## config.mk

```make
export PLATFORM = ihp-sg13g2
export DESIGN_NAME = mem_port_arbiter
export DESIGN_NICKNAME = d
export VERILOG_FILES = /design/src/rtl/mem_port_arbiter.sv
export SDC_FILE = /design/constraint.sdc
export NUM_CORES = 1
export LEC_CHECK = 0
export ABC_CLOCK_PERIOD_IN_PS = 1300
export BUFFER_PORTS_ARGS = -buffer_cell sg13g2_buf_2
export CAP_MARGIN = 20
export CORE_MARGIN = 20
export CORE_UTILIZATION = 51
export DETAILED_ROUTE_END_ITERATION = 8
export GPL_TIMING_DRIVEN = 0
export PLACE_DENSITY_LB_ADDON = 0.12
export SETUP_SLACK_MARGIN = 0.02
export SYNTH_ARGS = -nofsm -noshare
export SYNTH_HDL_FRONTEND = slang
export SYNTH_SLANG_ARGS = --single-unit
export TNS_END_PERCENT = 30
```

## constraint.sdc

```tcl
create_clock -name clk -period 1.3 [get_ports clk]
set_input_delay 0.13 -clock clk [delete_from_list [all_inputs] [get_ports clk]]
set_output_delay 0.13 -clock clk [all_outputs]
set_load 0.01 [all_outputs]
```

## src/rtl/mem_port_arbiter.sv

```systemverilog
// mem_port_arbiter: shares one memory port between instruction fetch and the data path,
// data first with a starvation guard for fetch. Optional MEM_ARB_TIMEOUT_EN adds a WAIT-state watchdog.
module mem_port_arbiter #(
    parameter int ADDR_W         = 32,
    parameter int DATA_W         = 32,
    parameter int STARVE_MAX     = 4,
    parameter int TIMEOUT_CYCLES = 16
) (
    input  logic              clk,
    input  logic              reset,
    input  logic              inst_req,
    input  logic [ADDR_W-1:0] inst_addr,
    output logic              inst_ready,
    output logic              inst_valid,
    output logic [DATA_W-1:0] inst_rdata,
    input  logic              data_req,
    input  logic              data_we,
    input  logic [3:0]        data_wstrb,
    input  logic [ADDR_W-1:0] data_addr,
    input  logic [DATA_W-1:0] data_wdata,
    output logic              data_ready,
    output logic              data_valid,
    output logic [DATA_W-1:0] data_rdata,
    output logic              mem_req,
    output logic              mem_we,
    output logic [3:0]        mem_wstrb,
    output logic [ADDR_W-1:0] mem_addr,
    output logic [DATA_W-1:0] mem_wdata,
    input  logic              mem_ready,
    input  logic              mem_valid,
    input  logic [DATA_W-1:0] mem_rdata,
    output logic              bus_error,
    output logic [2:0]        dbg_state,
    output logic [3:0]        dbg_starve_cnt
);

    // Handshakes: a requester holds x_req and its fields until it sees x_ready high at a clock edge;
    // mem_req and its fields are held until mem_ready; mem_valid and x_valid are single-cycle pulses.

    typedef enum logic [2:0] {
        IDLE   = 3'd0,
        REQ_I  = 3'd1,
        REQ_D  = 3'd2,
        WAIT_I = 3'd3,
        WAIT_D = 3'd4
    } state_t;

    localparam logic [3:0] STARVE_LIM = 4'(STARVE_MAX);

    state_t     state;
    logic [3:0] starve_cnt;
    logic       grant_i;
    logic       grant_d;

`ifdef MEM_ARB_TIMEOUT_EN
    localparam int              WD_W    = $clog2(TIMEOUT_CYCLES + 1);
    localparam logic [WD_W-1:0] WD_LAST = WD_W'(TIMEOUT_CYCLES - 1);
    localparam logic [DATA_W-1:0] NOP_WORD = DATA_W'(32'h0000_0013);

    logic [WD_W-1:0] wd_cnt;
`else
    assign bus_error = 1'b0;
`endif

    // Grants are only offered from IDLE and never while reset is held.
    always_comb begin
        grant_i = 1'b0;
        grant_d = 1'b0;
        if (reset && state == IDLE) begin
            grant_i = inst_req && (!data_req || starve_cnt == STARVE_LIM);
            grant_d = data_req && !grant_i;
        end
    end

    assign inst_ready     = grant_i;
    assign data_ready     = grant_d;
    assign dbg_state      = state;
    assign dbg_starve_cnt = starve_cnt;

    always_ff @(posedge clk) begin
        if (!reset) begin
            state      <= IDLE;
            starve_cnt <= '0;
            mem_req    <= 1'b0;
            mem_we     <= 1'b0;
            mem_wstrb  <= '0;
            mem_addr   <= '0;
            mem_wdata  <= '0;
            inst_valid <= 1'b0;
            inst_rdata <= '0;
            data_valid <= 1'b0;
            data_rdata <= '0;
`ifdef MEM_ARB_TIMEOUT_EN
            wd_cnt     <= '0;
            bus_error  <= 1'b0;
`endif
        end else begin
            inst_valid <= 1'b0;
            data_valid <= 1'b0;
`ifdef MEM_ARB_TIMEOUT_EN
            bus_error  <= 1'b0;
`endif
            case (state)
                IDLE: begin
                    if (grant_i) begin
                        state      <= REQ_I;
                        starve_cnt <= '0;
                        mem_req    <= 1'b1;
                        mem_we     <= 1'b0;
                        mem_wstrb  <= '0;
                        mem_addr   <= inst_addr;
                        mem_wdata  <= '0;
                    end else if (grant_d) begin
                        state <= REQ_D;
                        if (inst_req && starve_cnt != STARVE_LIM) begin
                            starve_cnt <= starve_cnt + 4'd1;
                        end
                        mem_req   <= 1'b1;
                        mem_we    <= data_we;
                        mem_wstrb <= data_wstrb;
                        mem_addr  <= data_addr;
                        mem_wdata <= data_wdata;
                    end
                end
                REQ_I: begin
                    if (mem_ready) begin
                        mem_req <= 1'b0;
                        state   <= WAIT_I;
`ifdef MEM_ARB_TIMEOUT_EN
                        wd_cnt  <= '0;
`endif
                    end
                end
                REQ_D: begin
                    if (mem_ready) begin
                        mem_req <= 1'b0;
                        state   <= WAIT_D;
`ifdef MEM_ARB_TIMEOUT_EN
                        wd_cnt  <= '0;
`endif
                    end
                end
                WAIT_I, WAIT_D: begin
                    if (mem_valid) begin
                        if (state == WAIT_I) begin
                            inst_valid <= 1'b1;
                            inst_rdata <= mem_rdata;
                        end else begin
                            data_valid <= 1'b1;
                            data_rdata <= mem_rdata;
                        end
                        state <= IDLE;
                    end
`ifdef MEM_ARB_TIMEOUT_EN
                    // A stalled response completes with a benign value so the pipeline keeps moving.
                    else if (wd_cnt == WD_LAST) begin
                        bus_error <= 1'b1;
                        if (state == WAIT_I) begin
                            inst_valid <= 1'b1;
                            inst_rdata <= NOP_WORD;
                        end else begin
                            data_valid <= 1'b1;
                            data_rdata <= '0;
                        end
                        state <= IDLE;
                    end else begin
                        wd_cnt <= wd_cnt + WD_W'(1);
                    end
`endif
                end
                default: state <= IDLE;
            endcase
        end
    end

endmodule

```

After elaboration in Yosys (flattened, before gate mapping)
Cells that the tools add are included.
{ "totals": {"reg_bits": 143, "word_cells": 69} }
{ "op_classes": {"add_sub_neg": 1, "eq_ne": 11, "mux": 25, "bitwise": 1, "reduce_logical": 20} }
{ "op_table": {"columns": ["operator", "n"], "rows": [
  ["$mux 32", 4],
  ["$mux 4", 5],
  ["$mux 3", 5],
  ["$reduce_and 3->1", 5],
  ["$pmux 3 s4", 1],
  ["$mux 1", 9],
  ["$eq 3x2->1 const B", 2],
  ["$ne 2x2->1 const B", 3],
  ["$reduce_bool 2->1", 3],
  ["$add 4x1->4 const B", 1],
  ["$eq 4x3->1 const B", 1],
  ["$logic_and 1x1->1", 4],
  ["$ne 4x3->1 const B", 1],
  ["$reduce_and 4->1", 1],
  ["$reduce_or 2->1", 2],
  ["$eq 3x1->1 const B", 1],
  ["$eq 3x3->1 const B", 1],
  ["$logic_not 3->1", 1],
  ["$ne 3x3->1 const B", 1],
  ["$logic_not 1->1", 2],
  ["$ne 2x1->1 const B", 1],
  ["$pmux 1 s2", 1],
  ["$reduce_and 2->1", 1],
  ["$logic_or 1x1->1", 1],
  ["$not 1->1", 1]
]} }

Logic depth before layout (Yosys ltp)
Gate-level depths: netlist of the first run.
{ "logic_depth": {"word_depth": 9, "mapped_depth": 8} }

Worst setup path before layout of the first run
No wires, ideal clock.
{ "synth_timing": {"path_type": "reg2reg", "start": "register state[0] (netlist: dbg_state[0])", "end": "register mem_addr[21]", "setup_time_ns": 0.130, "arrival_ns": 0.900, "required_ns": 1.170, "slack_ns": 0.270, "stages_incl_launch_ff": 9, "path_buffers": 4, "synth_period_minus_slack_ns": 1.030, "cell_sequence": "dfrbpq_1 -> buf_4 -> nor2_2 -> buf_4 -> and3_1 -> buf_8 -> buf_8 -> a21oi_1 -> nor3_1"} }
{ "synth_between": {"elab_chain_cells": 5, "elab_cells_between_ends": 7} }
{ "synth_lines": {"columns": ["element", "line", "text"], "rows": [
  ["start, declared", "50", "state_t state;"],
  ["start signal, assigned", "82", "state <= IDLE;"],
  ["start signal, assigned", "106", "state <= REQ_I;"],
  ["start signal, assigned", "114", "state <= REQ_D;"],
  ["$logic_not 3->1 *", "69, 103", null],
  ["$logic_and 1x1->1", "69", "if (reset && state == IDLE) begin"],
  ["$mux 1", "69", null],
  ["$reduce_bool 2->1 (no source line)", null, null],
  ["$reduce_and 2->1 (no source line)", null, null],
  ["end signal, assigned", "111", "mem_addr <= inst_addr;"],
  ["end signal, assigned", "121", "mem_addr <= data_addr;"],
  ["end, declared", "27", "output logic [ADDR_W-1:0] mem_addr,"]
]} }
Every way passes the cells marked *; elsewhere a longest branch is shown, timed or not.
A chain may end at the register's enable or synchronous reset.

Worst setup path after layout of the first run
{ "layout_timing": {"start": "register state[1] (netlist: dbg_state[1])", "end": "register mem_addr[21]"} }
The elaborated chain is that of the path after synthesis.

==> results of run 1 <==
-- cell families (layout without fill, tap and decap cells) --
kind of cell / after synthesis / in the layout / share of synthesized area [%]
buffers and inverters: 109 / 650 / 8.47
flip-flops: 143 / 143 / 55.3
multiplexers: 1 / 1 / 0.143
other: 2 / 144 / 0.115
AND/OR/NAND/NOR: 339 / 339 / 23.0
XOR/XNOR: 2 / 2 / 0.229
AO/OA/AOI/OAI: 177 / 177 / 12.7
-- where the power goes --
part           switching [µW]  internal [µW]  total [µW]
Combinational            1680           1720        3390
Sequential                189           6510        6700
Clock                    1820           3680        5500
-- cell type report --
| class | count | area [µm²] | share of cell area [%] |
|---|---|---|---|
| tie | 144 | 1050 | 4.74 |
| multi-input combinational | 519 | 5250 | 23.8 |
| clock buffer | 49 | 1500 | 6.82 |
| inverter | 35 | 191 | 0.864 |
| timing repair buffer | 480 | 5780 | 26.2 |
| buffer | 71 | 1180 | 5.34 |
| sequential | 143 | 7010 | 31.8 |
| clock inverter | 15 | 81.6 | 0.370 |
-- worst paths after layout --
kind,startpoint,end,slack (ns),cells after the start
worst max-delay path,dbg_state[1],mem_addr[21],-0.22,9
worst max register to register,dbg_state[1],mem_addr[21],-0.22,9
worst min-delay path,inst_addr[5],mem_addr[5],0.005,3
worst min register to register,mem_wdata[19],mem_wdata[19],0.29,2
-- sequential cells by signal (all words and copies together), names as in the netlist --
signal and count:
inst_rdata 32, mem_req 1, data_rdata 32, mem_we 1, mem_addr 32, data_valid 1, dbg_state 3, mem_wstrb 4
inst_valid 1, mem_wdata 32, dbg_starve_cnt 4
-- stage by stage --
stage	setup slack [ns]	utilization [%]	hold slack, ns	cells
floorplan	0.270	-	0.231	915
global placement	0.115	68.5	0.281	1198
detailed placement	-0.595	70.5	0.286	1264
CTS	-0.151	85.6	0.000854	1427
global route	-0.251	92.9	-0.0156	1456
finish	-0.218	92.9	0.00519	1456
-- tightest hold or removal path, cell delays in order --
cell and delay (ns):
buf_2 0.06, nor3_2 0.04, nor3_2 0.08
-- per-layer routing --
metal   track usage, %  wire length (µm)
Metal5               0               101
Metal4            1.42              6470
Metal2            37.6             26800
Metal3            19.1             20100
-- layout by cell type, fill, tap and decap left out, types with 2 or more instances in the layout --
| cell type | Yosys | routed |
|---|---|---|
| nor4_1 | 4 | 2 |
| nor3_2 | 0 | 36 |
| a21oi_2 | 0 | 53 |
| nand2b_1 | 66 | 63 |
| nand4_1 | 35 | 35 |
| nor2_2 | 1 | 3 |
| nand2_2 | 0 | 23 |
| tiehi | 1 | 143 |
| dfrbpq_1 | 143 | 138 |
| a21oi_1 | 140 | 87 |
| nor4_2 | 0 | 2 |
| buf_4 | 11 | 12 |
| nand2_1 | 141 | 118 |
| and3_1 | 3 | 3 |
| nor3_1 | 63 | 27 |
| nor2_1 | 6 | 4 |
| dfrbpq_2 | 0 | 5 |
| buf_8 | 13 | 62 |
| buf_2 | 29 | 321 |
| nor2b_2 | 2 | 4 |
| and2_1 | 6 | 6 |
| or2_1 | 2 | 2 |
| nand2b_2 | 0 | 3 |
| o21ai_1 | 34 | 34 |
| inv_1 | 35 | 50 |
| buf_1 | 21 | 69 |
| dlygate4sd3_1 | 0 | 95 |
| xor2_1 | 2 | 2 |
| buf_16 | 0 | 41 |
| a22oi_1 | 2 | 2 |
| nand3_1 | 6 | 6 |
-- what timing repair did --
action                     in CTS  in global routing
resized for setup              93                199
hold endpoints to repair      120                  7
pin swaps                       9                 47
hold buffers                   88                  7
setup endpoints to repair     138                121
cloned                          0                  0
setup buffers                  12                 26
==> impl_metrics.toml, run 1 <==
[outcome]
status = "finished, violations left"
failed_checks = "fanout limit, setup timing"

[synthesis]
synth.distinct_cells = 29
synth_flop_cell = "dfrbpq_1"
syn_inst = 773
synth_most_common_cell = "dfrbpq_1"
synth_top_area_share_pct = 55.3
ys_seq_area_share_pct = 55.3
syn-cell-area_um2 = 12700
synth.avg_cell_area_um2 = 16.4
synth_commonest_cells = "143 x dfrbpq_1, 141 x nand2_1, 140 x a21oi_1"
yosysWarningCount = 1
synthTopCellsByArea = "dfrbpq_1 55%, a21oi_1 10%, nand2_1 8.1%"
ys_ff_latch = 143
yosysTopAreaCell = "dfrbpq_1"

[placement]
gp_congestion = 0.620
io_buffers = 283
dp_hpwl_um = 28200
placed_area_um2 = 16700

[timing]
fin_crit_sh_pct = 117
slew_viol_final = 0
finalSetupTns_ns = -9.12
drv_fanout = 1
slew_headroom_pct = 89.7
fmax_ghz = 0.659
final_hold_viol_count = 0
rsz0062_at_grt = "true"
setup_ws_ns = -0.218
setup_viol = 93
clock_skew_ns = 0.00917
fin_crit_ns = 1.52
tightest_slew_ns = 0.259

[routing]
drt_iter0_drc = 939
totalWireLength_um = 53400
routedWlPerCell_um = 36.7
vias = 9352
drc = 0
via_per_inst = 6.42
drt.antenna.violating_nets = 0
drt_pass1_iterations = 5

[floorplan]
dieHeight_um = 198
io_pins = 285
core-area_um2 = 23700
die_width_um = 198
initial_utilization_pct = 53.3
tap_cells = 0
dieArea_um2 = 39000
rows = 40

[critical_path]
cp-end-kind = "flip-flop"
critPathRequiredTime_ns = 1.55
startpoint_type = "flip-flop"
worst-path-buf-inv = 5
max_stage_delay_ns = 0.20
cp_slowest_cell = "dfrbpq_2"
arrival_ns = 1.76
critPathKind = "reg -> reg"
crit_fanout = 8
critical-path-top-delay-family = "buffers and inverters"
path_cells = "buf_8 -> nor2_2 -> nand3_1 -> buf_4 -> buf_2 -> buf_2 -> buf_4 -> nor3_1 -> nor3_2"

[cts]
clock_tree.root_cell = "buf_8"
htree_levels = 5
insertion_delay_ns = 0.37
clk_path_buf_depth = 3
cts_made_buffers = 49
path_clk_slew_ns = 0.03
cts_tree = "done"
numClockSinks = 143

[power_and_ir_drop]
power.total_uw = 15600
power_density_nw_per_um2 = 707
p_leak_uw = 0.385
irDropWorstVdd_uv = 14300

[global_route]
grt_max_degree = 17
grt_pass1_vias = 8062
grt_overflow = 0
grt_first_pass_wirelength_um = 61400
grt.total_usage_pct = 14.0
antenna_found_initial = 0

[hold_path]
hold_path_class = "in -> reg"

[finish]
drive_gt1_share_pct = 38.8
final_area_um2 = 22000
synthToLayoutAreaGrowth_pct = 74.1
fillers = 491
antenna_cells = 0
final_nets = 1582

[run]
maxCapViolations = 0
Note: power is estimated with default switching activity, not from simulation.
==> run 2, diff against run 1 <==
RECOVER_POWER = 100   (was default)
==> run 2 against run 1 <==
Effect of this change:
- the run still ends with fanout limit, setup timing unresolved
- critical endpoint unchanged
- count of clock-buffer cells in the layout is the same
- core utilization shrank 1.1 points
- routed wire length shrank 0.45%
==> impl_metrics.toml, run 2 (same netlist as run 1, synthesis figures left out) <==
[placement]
dp_hpwl_um = 28200
io_buffers = 283
gp_congestion = 0.620
placed_area_um2 = 16700
dp_cells = 1264
dp_slack_ns = -0.595

[routing]
drc = 0
drt_pass1_iterations = 5
vias = 9349
drt_iter0_drc = 976
drt.antenna.violating_nets = 0
via_per_inst = 6.42
totalWireLength_um = 53200
routedWlPerCell_um = 36.5

[cts]
path_clk_slew_ns = 0.03
clk_path_buf_depth = 3
htree_levels = 5
cts_made_buffers = 49
clock_tree.root_cell = "buf_8"
cts_tree = "done"
numClockSinks = 143
insertion_delay_ns = 0.37

[finish]
fillers = 599
final_cells = 1456
synthToLayoutAreaGrowth_pct = 72.1
final_common_cell = "buf_1"
mostFrequentLayoutCells = "210 x buf_1, 180 x buf_2, 143 x tiehi"
drive_gt1_share_pct = 29.1
final_area_um2 = 21800
antenna_cells = 0
final_nets = 1582

[timing]
fin_crit_sh_pct = 117
slew_headroom_pct = 89.7
slew_viol_final = 0
final_hold_viol_count = 0
clock_skew_ns = 0.00773
drv_fanout = 1
fin_crit_ns = 1.52
setup_viol = 93
fmax_ghz = 0.656
finalSetupTns_ns = -9.17
rsz0062_at_grt = "true"
tightest_slew_ns = 0.258
setup_ws_ns = -0.225

[hold_path]
hold_path_class = "in -> reg"
holdPathStages = 3

[global_route]
grt_pass1_vias = 8062
grt_max_degree = 17
grt_first_pass_wirelength_um = 61400
antenna_found_initial = 0
grt.total_usage_pct = 14.0
grt_overflow = 0

[critical_path]
arrival_ns = 1.77
startpoint_type = "flip-flop"
critPathKind = "reg -> reg"
cp-end-kind = "flip-flop"
rr_worst_depth = 9
critPathRequiredTime_ns = 1.55
crit_fanout = 8

[floorplan]
die_width_um = 198
core-area_um2 = 23700
dieHeight_um = 198
tap_cells = 0
dieArea_um2 = 39000
io_pins = 285
rows = 40
initial_utilization_pct = 53.3

[power_and_ir_drop]
irDropWorstVdd_uv = 13400
p_sw_share_pct = 23.6
power_density_nw_per_um2 = 711
p_int_uw = 11800
p_sw_uw = 3660
p_leak_uw = 0.375
clockPowerShare_pct = 35.5
power.share.combinational_pct = 21.3
power_frac_seq_pct = 43.2

[outcome]
status = "finished, violations left"
failed_checks = "fanout limit, setup timing"

[run]
maxCapViolations = 0
==> run 2: cell types whose count changed in the layout (fill, tap and decap cells not counted) <==
| cell | before | now |
|---|---|---|
| buf_1 | 69 | 210 |
| buf_2 | 321 | 180 |
==> run 2: timing repair <==
action,in CTS,in global routing
setup buffers,12,26
hold endpoints to repair,120,7
hold buffers,88,7
resized for setup,93,199
pin swaps,9,47
gates cloned,0,0
endpoints found under the setup margin,138,121
==> run 2: worst paths after layout <==
kind / endpoint / slack, ns / start
min reg2reg: mem_wdata[19] / 0.29 / mem_wdata[19]
max reg2reg: mem_addr[21] / -0.22 / dbg_state[1]
max: mem_addr[21] / -0.22 / dbg_state[1]
min: mem_addr[5] / 0.003 / inst_addr[5]
==> run 2: through the flow <==
| step | hold slack (ns) | total power [µW] | util, % |
|---|---|---|---|
| after floorplan | 0.231 | 7750 | - |
| after detailed placement | 0.286 | 8660 | 70.5 |
| after global placement | 0.281 | 8500 | 68.5 |
| after CTS | 0.000854 | 14400 | 85.6 |
| after global routing | -0.0156 | 15800 | 91.8 |
| final | 0.00263 | 15500 | 91.8 |
==> run 2: area by class of cell <==
cell class | count | area [µm²] | area share (%)
timing repair buffer | 480 | 5520 | 25.3
tie | 144 | 1050 | 4.80
inverter | 35 | 191 | 0.874
sequential | 143 | 7010 | 32.2
multi-input combinational | 519 | 5250 | 24.1
clock buffer | 49 | 1500 | 6.90
buffer | 71 | 1180 | 5.40
clock inverter | 15 | 81.6 | 0.375
==> run 2: routing by layer <==
metal	routed length [µm]	GRT usage, %
Metal2	26300	37.6
Metal3	19900	19.1
Metal4	6820	1.42
Metal5	187	0
==> run 2: worst max-delay path, cell delays in order (launching register included) <==
cell and delay (ns):
dfrbpq_2 0.20, buf_8 0.08, nor2_2 0.11, nand3_1 0.20, buf_4 0.15, buf_2 0.14
buf_2 0.12, buf_4 0.12, nor3_1 0.19, nor3_2 0.08
==> run 2: power by group through the flow <==
stage,clock network [µW],logic [µW],registers (µW)
6_report,5490,3300,6690
5_1_grt,5690,3450,6710
4_1_cts,5340,2400,6650
3_5_place_dp,0,1970,6690
3_3_place_gp,0,1830,6670
2_1_floorplan,0,1000,6740
==> run 3, diff against run 2 <==
HOLD_SLACK_MARGIN = 0.12   (was default)
==> run 3 against run 2 <==
Effect of this change:
- clock skew rose by 0.0040 ns
- critical endpoint is now mem_addr[14]
- critical path depth rose by 1
- register-to-register slack got worse by 0.02 ns
- the flow still finishes with violations (fanout limit, setup timing)
- clock power rose by 1%
==> impl_metrics.toml, run 3 (same netlist as run 1, synthesis figures left out) <==
[floorplan]
tap_cells = 0
rows = 40
core-area_um2 = 23700
dieArea_um2 = 39000
io_pins = 285
dieHeight_um = 198
die_width_um = 198
initial_utilization_pct = 53.3

[outcome]
failed_checks = "fanout limit, setup timing"
status = "finished, violations left"

[finish]
final_common_cell = "buf_1"
fin_util_pct = 95.7
mostFrequentLayoutCells = "195 x buf_1, 187 x buf_2, 143 x tiehi"
final_nets = 1632
drive_gt1_share_pct = 28.2
final_cells = 1506
antenna_cells = 0
synthToLayoutAreaGrowth_pct = 79.4

[power_and_ir_drop]
irDropWorstVdd_uv = 13200
p_leak_uw = 0.368
power_density_nw_per_um2 = 700
power.total_uw = 15900

[timing]
setup_ws_ns = -0.243
rsz0062_at_grt = "true"
fin_crit_ns = 1.54
fmax_ghz = 0.648
final_hold_viol_count = 0
slew_viol_final = 0
setup_viol = 99
fin_crit_sh_pct = 119
clock_skew_ns = 0.0118
slew_headroom_pct = 89.6
drv_fanout = 1
tightest_slew_ns = 0.262

[run]
maxCapViolations = 0

[placement]
gp_congestion = 0.620
dp_hpwl_um = 28200
dp_cells = 1264
dp_slack_ns = -0.595
io_buffers = 283

[global_route]
busiest_layer = "Metal2"
grt_overflow = 0
antenna_found_initial = 0
grt_max_degree = 17
grt_use_metal3_pct = 20.7
grt_pass1_vias = 8533
grt.total_usage_pct = 15.3
grt_first_pass_wirelength_um = 66900
use_metal4_pct = 1.72
use_metal2_pct = 41.3

[critical_path]
critical-path-top-delay-family = "buffers and inverters"
path_cells = "nor2b_2 -> buf_8 -> buf_16 -> buf_1 -> nand3_1 -> buf_4 -> buf_4 -> buf_4 -> nor4_1 -> nor3_1"
critPathKind = "reg -> reg"
worst-path-buf-inv = 6
arrival_ns = 1.79
crit_fanout = 8
max_stage_delay_ns = 0.21
cp_slowest_cell = "nor4_1"
cp-end-kind = "flip-flop"
cp_common_cell = "buf_4"
startpoint_type = "flip-flop"
critPathRequiredTime_ns = 1.55

[routing]
wl_metal3_um = 22900
via_per_inst = 6.84
drt_pass1_iterations = 5
drt_iter0_drc = 1409
totalWireLength_um = 61400
routedWlPerCell_um = 40.8
metal2_length_um = 27200
drt.antenna.violating_nets = 0
route.metal4.wl_um = 11100
vias = 10300
drc = 0

[cts]
htree_levels = 5
insertion_delay_ns = 0.38
cts_tree = "done"
cts_made_buffers = 49
numClockSinks = 143
clock_tree.root_cell = "buf_8"
path_clk_slew_ns = 0.03
clk_path_buf_depth = 3

[hold_path]
hold_path_class = "in -> reg"
## run 3: layer usage
| metal | up-vias | part of all wire [%] |
|---|---|---|
| Metal1 | 4033 | - |
| Metal2 | 5010 | 44 |
| Metal3 | 1211 | 37 |
| Metal4 | 43 | 18 |
| Metal5 | - | 0.28 |
## run 3: repair_timing
action                     CTS  global route
hold endpoints to repair   139             0
gates resized for setup     93           200
pin swaps                    9            58
setup endpoints to repair  138           126
hold buffers               139             0
setup buffers               12            32
## run 3: cell type report
class / instances / area, µm²
timing repair buffer: 530 / 6540
buffer: 71 / 1160
tie: 144 / 1050
sequential: 143 / 7020
clock buffer: 49 / 1500
fill: 403 / 1020
multi-input combinational: 519 / 5160
inverter: 35 / 191
clock inverter: 15 / 81.6
## run 3: final timing paths
path	startpoint	end	slack [ns]	cells past startpoint
worst max-delay path	dbg_state[2]	mem_addr[14]	-0.24	10
worst min-delay path	data_req	dbg_starve_cnt[0]	0.19	4
worst min register to register	inst_rdata[25]	inst_rdata[25]	0.31	2
worst max register to register	dbg_state[2]	mem_addr[14]	-0.24	10
## run 3: stage by stage
stage | cell area [µm²] | hold slack (ns) | TNS (ns)
5_1_grt | 22700 | 0.182 | -13.29
2_1_floorplan | 13700 | 0.231 | 0
6_report | 22700 | 0.189 | -9.34
3_5_place_dp | 16700 | 0.286 | -44.25
3_3_place_gp | 16300 | 0.281 | 0
4_1_cts | 21100 | 0.131 | -1.78
## run 3: worst register-to-register path, delay by kind of cell (launching register included)
family	cells	stage delay (ns)
buffers and inverters	6	0.65
DFF	1	0.20
and+or+nand+nor	4	0.56
## run 3: where the power goes
group | switching (µW) | internal [µW]
Clock | 1880 | 3690
Sequential | 207 | 6510
Combinational | 1780 | 1830
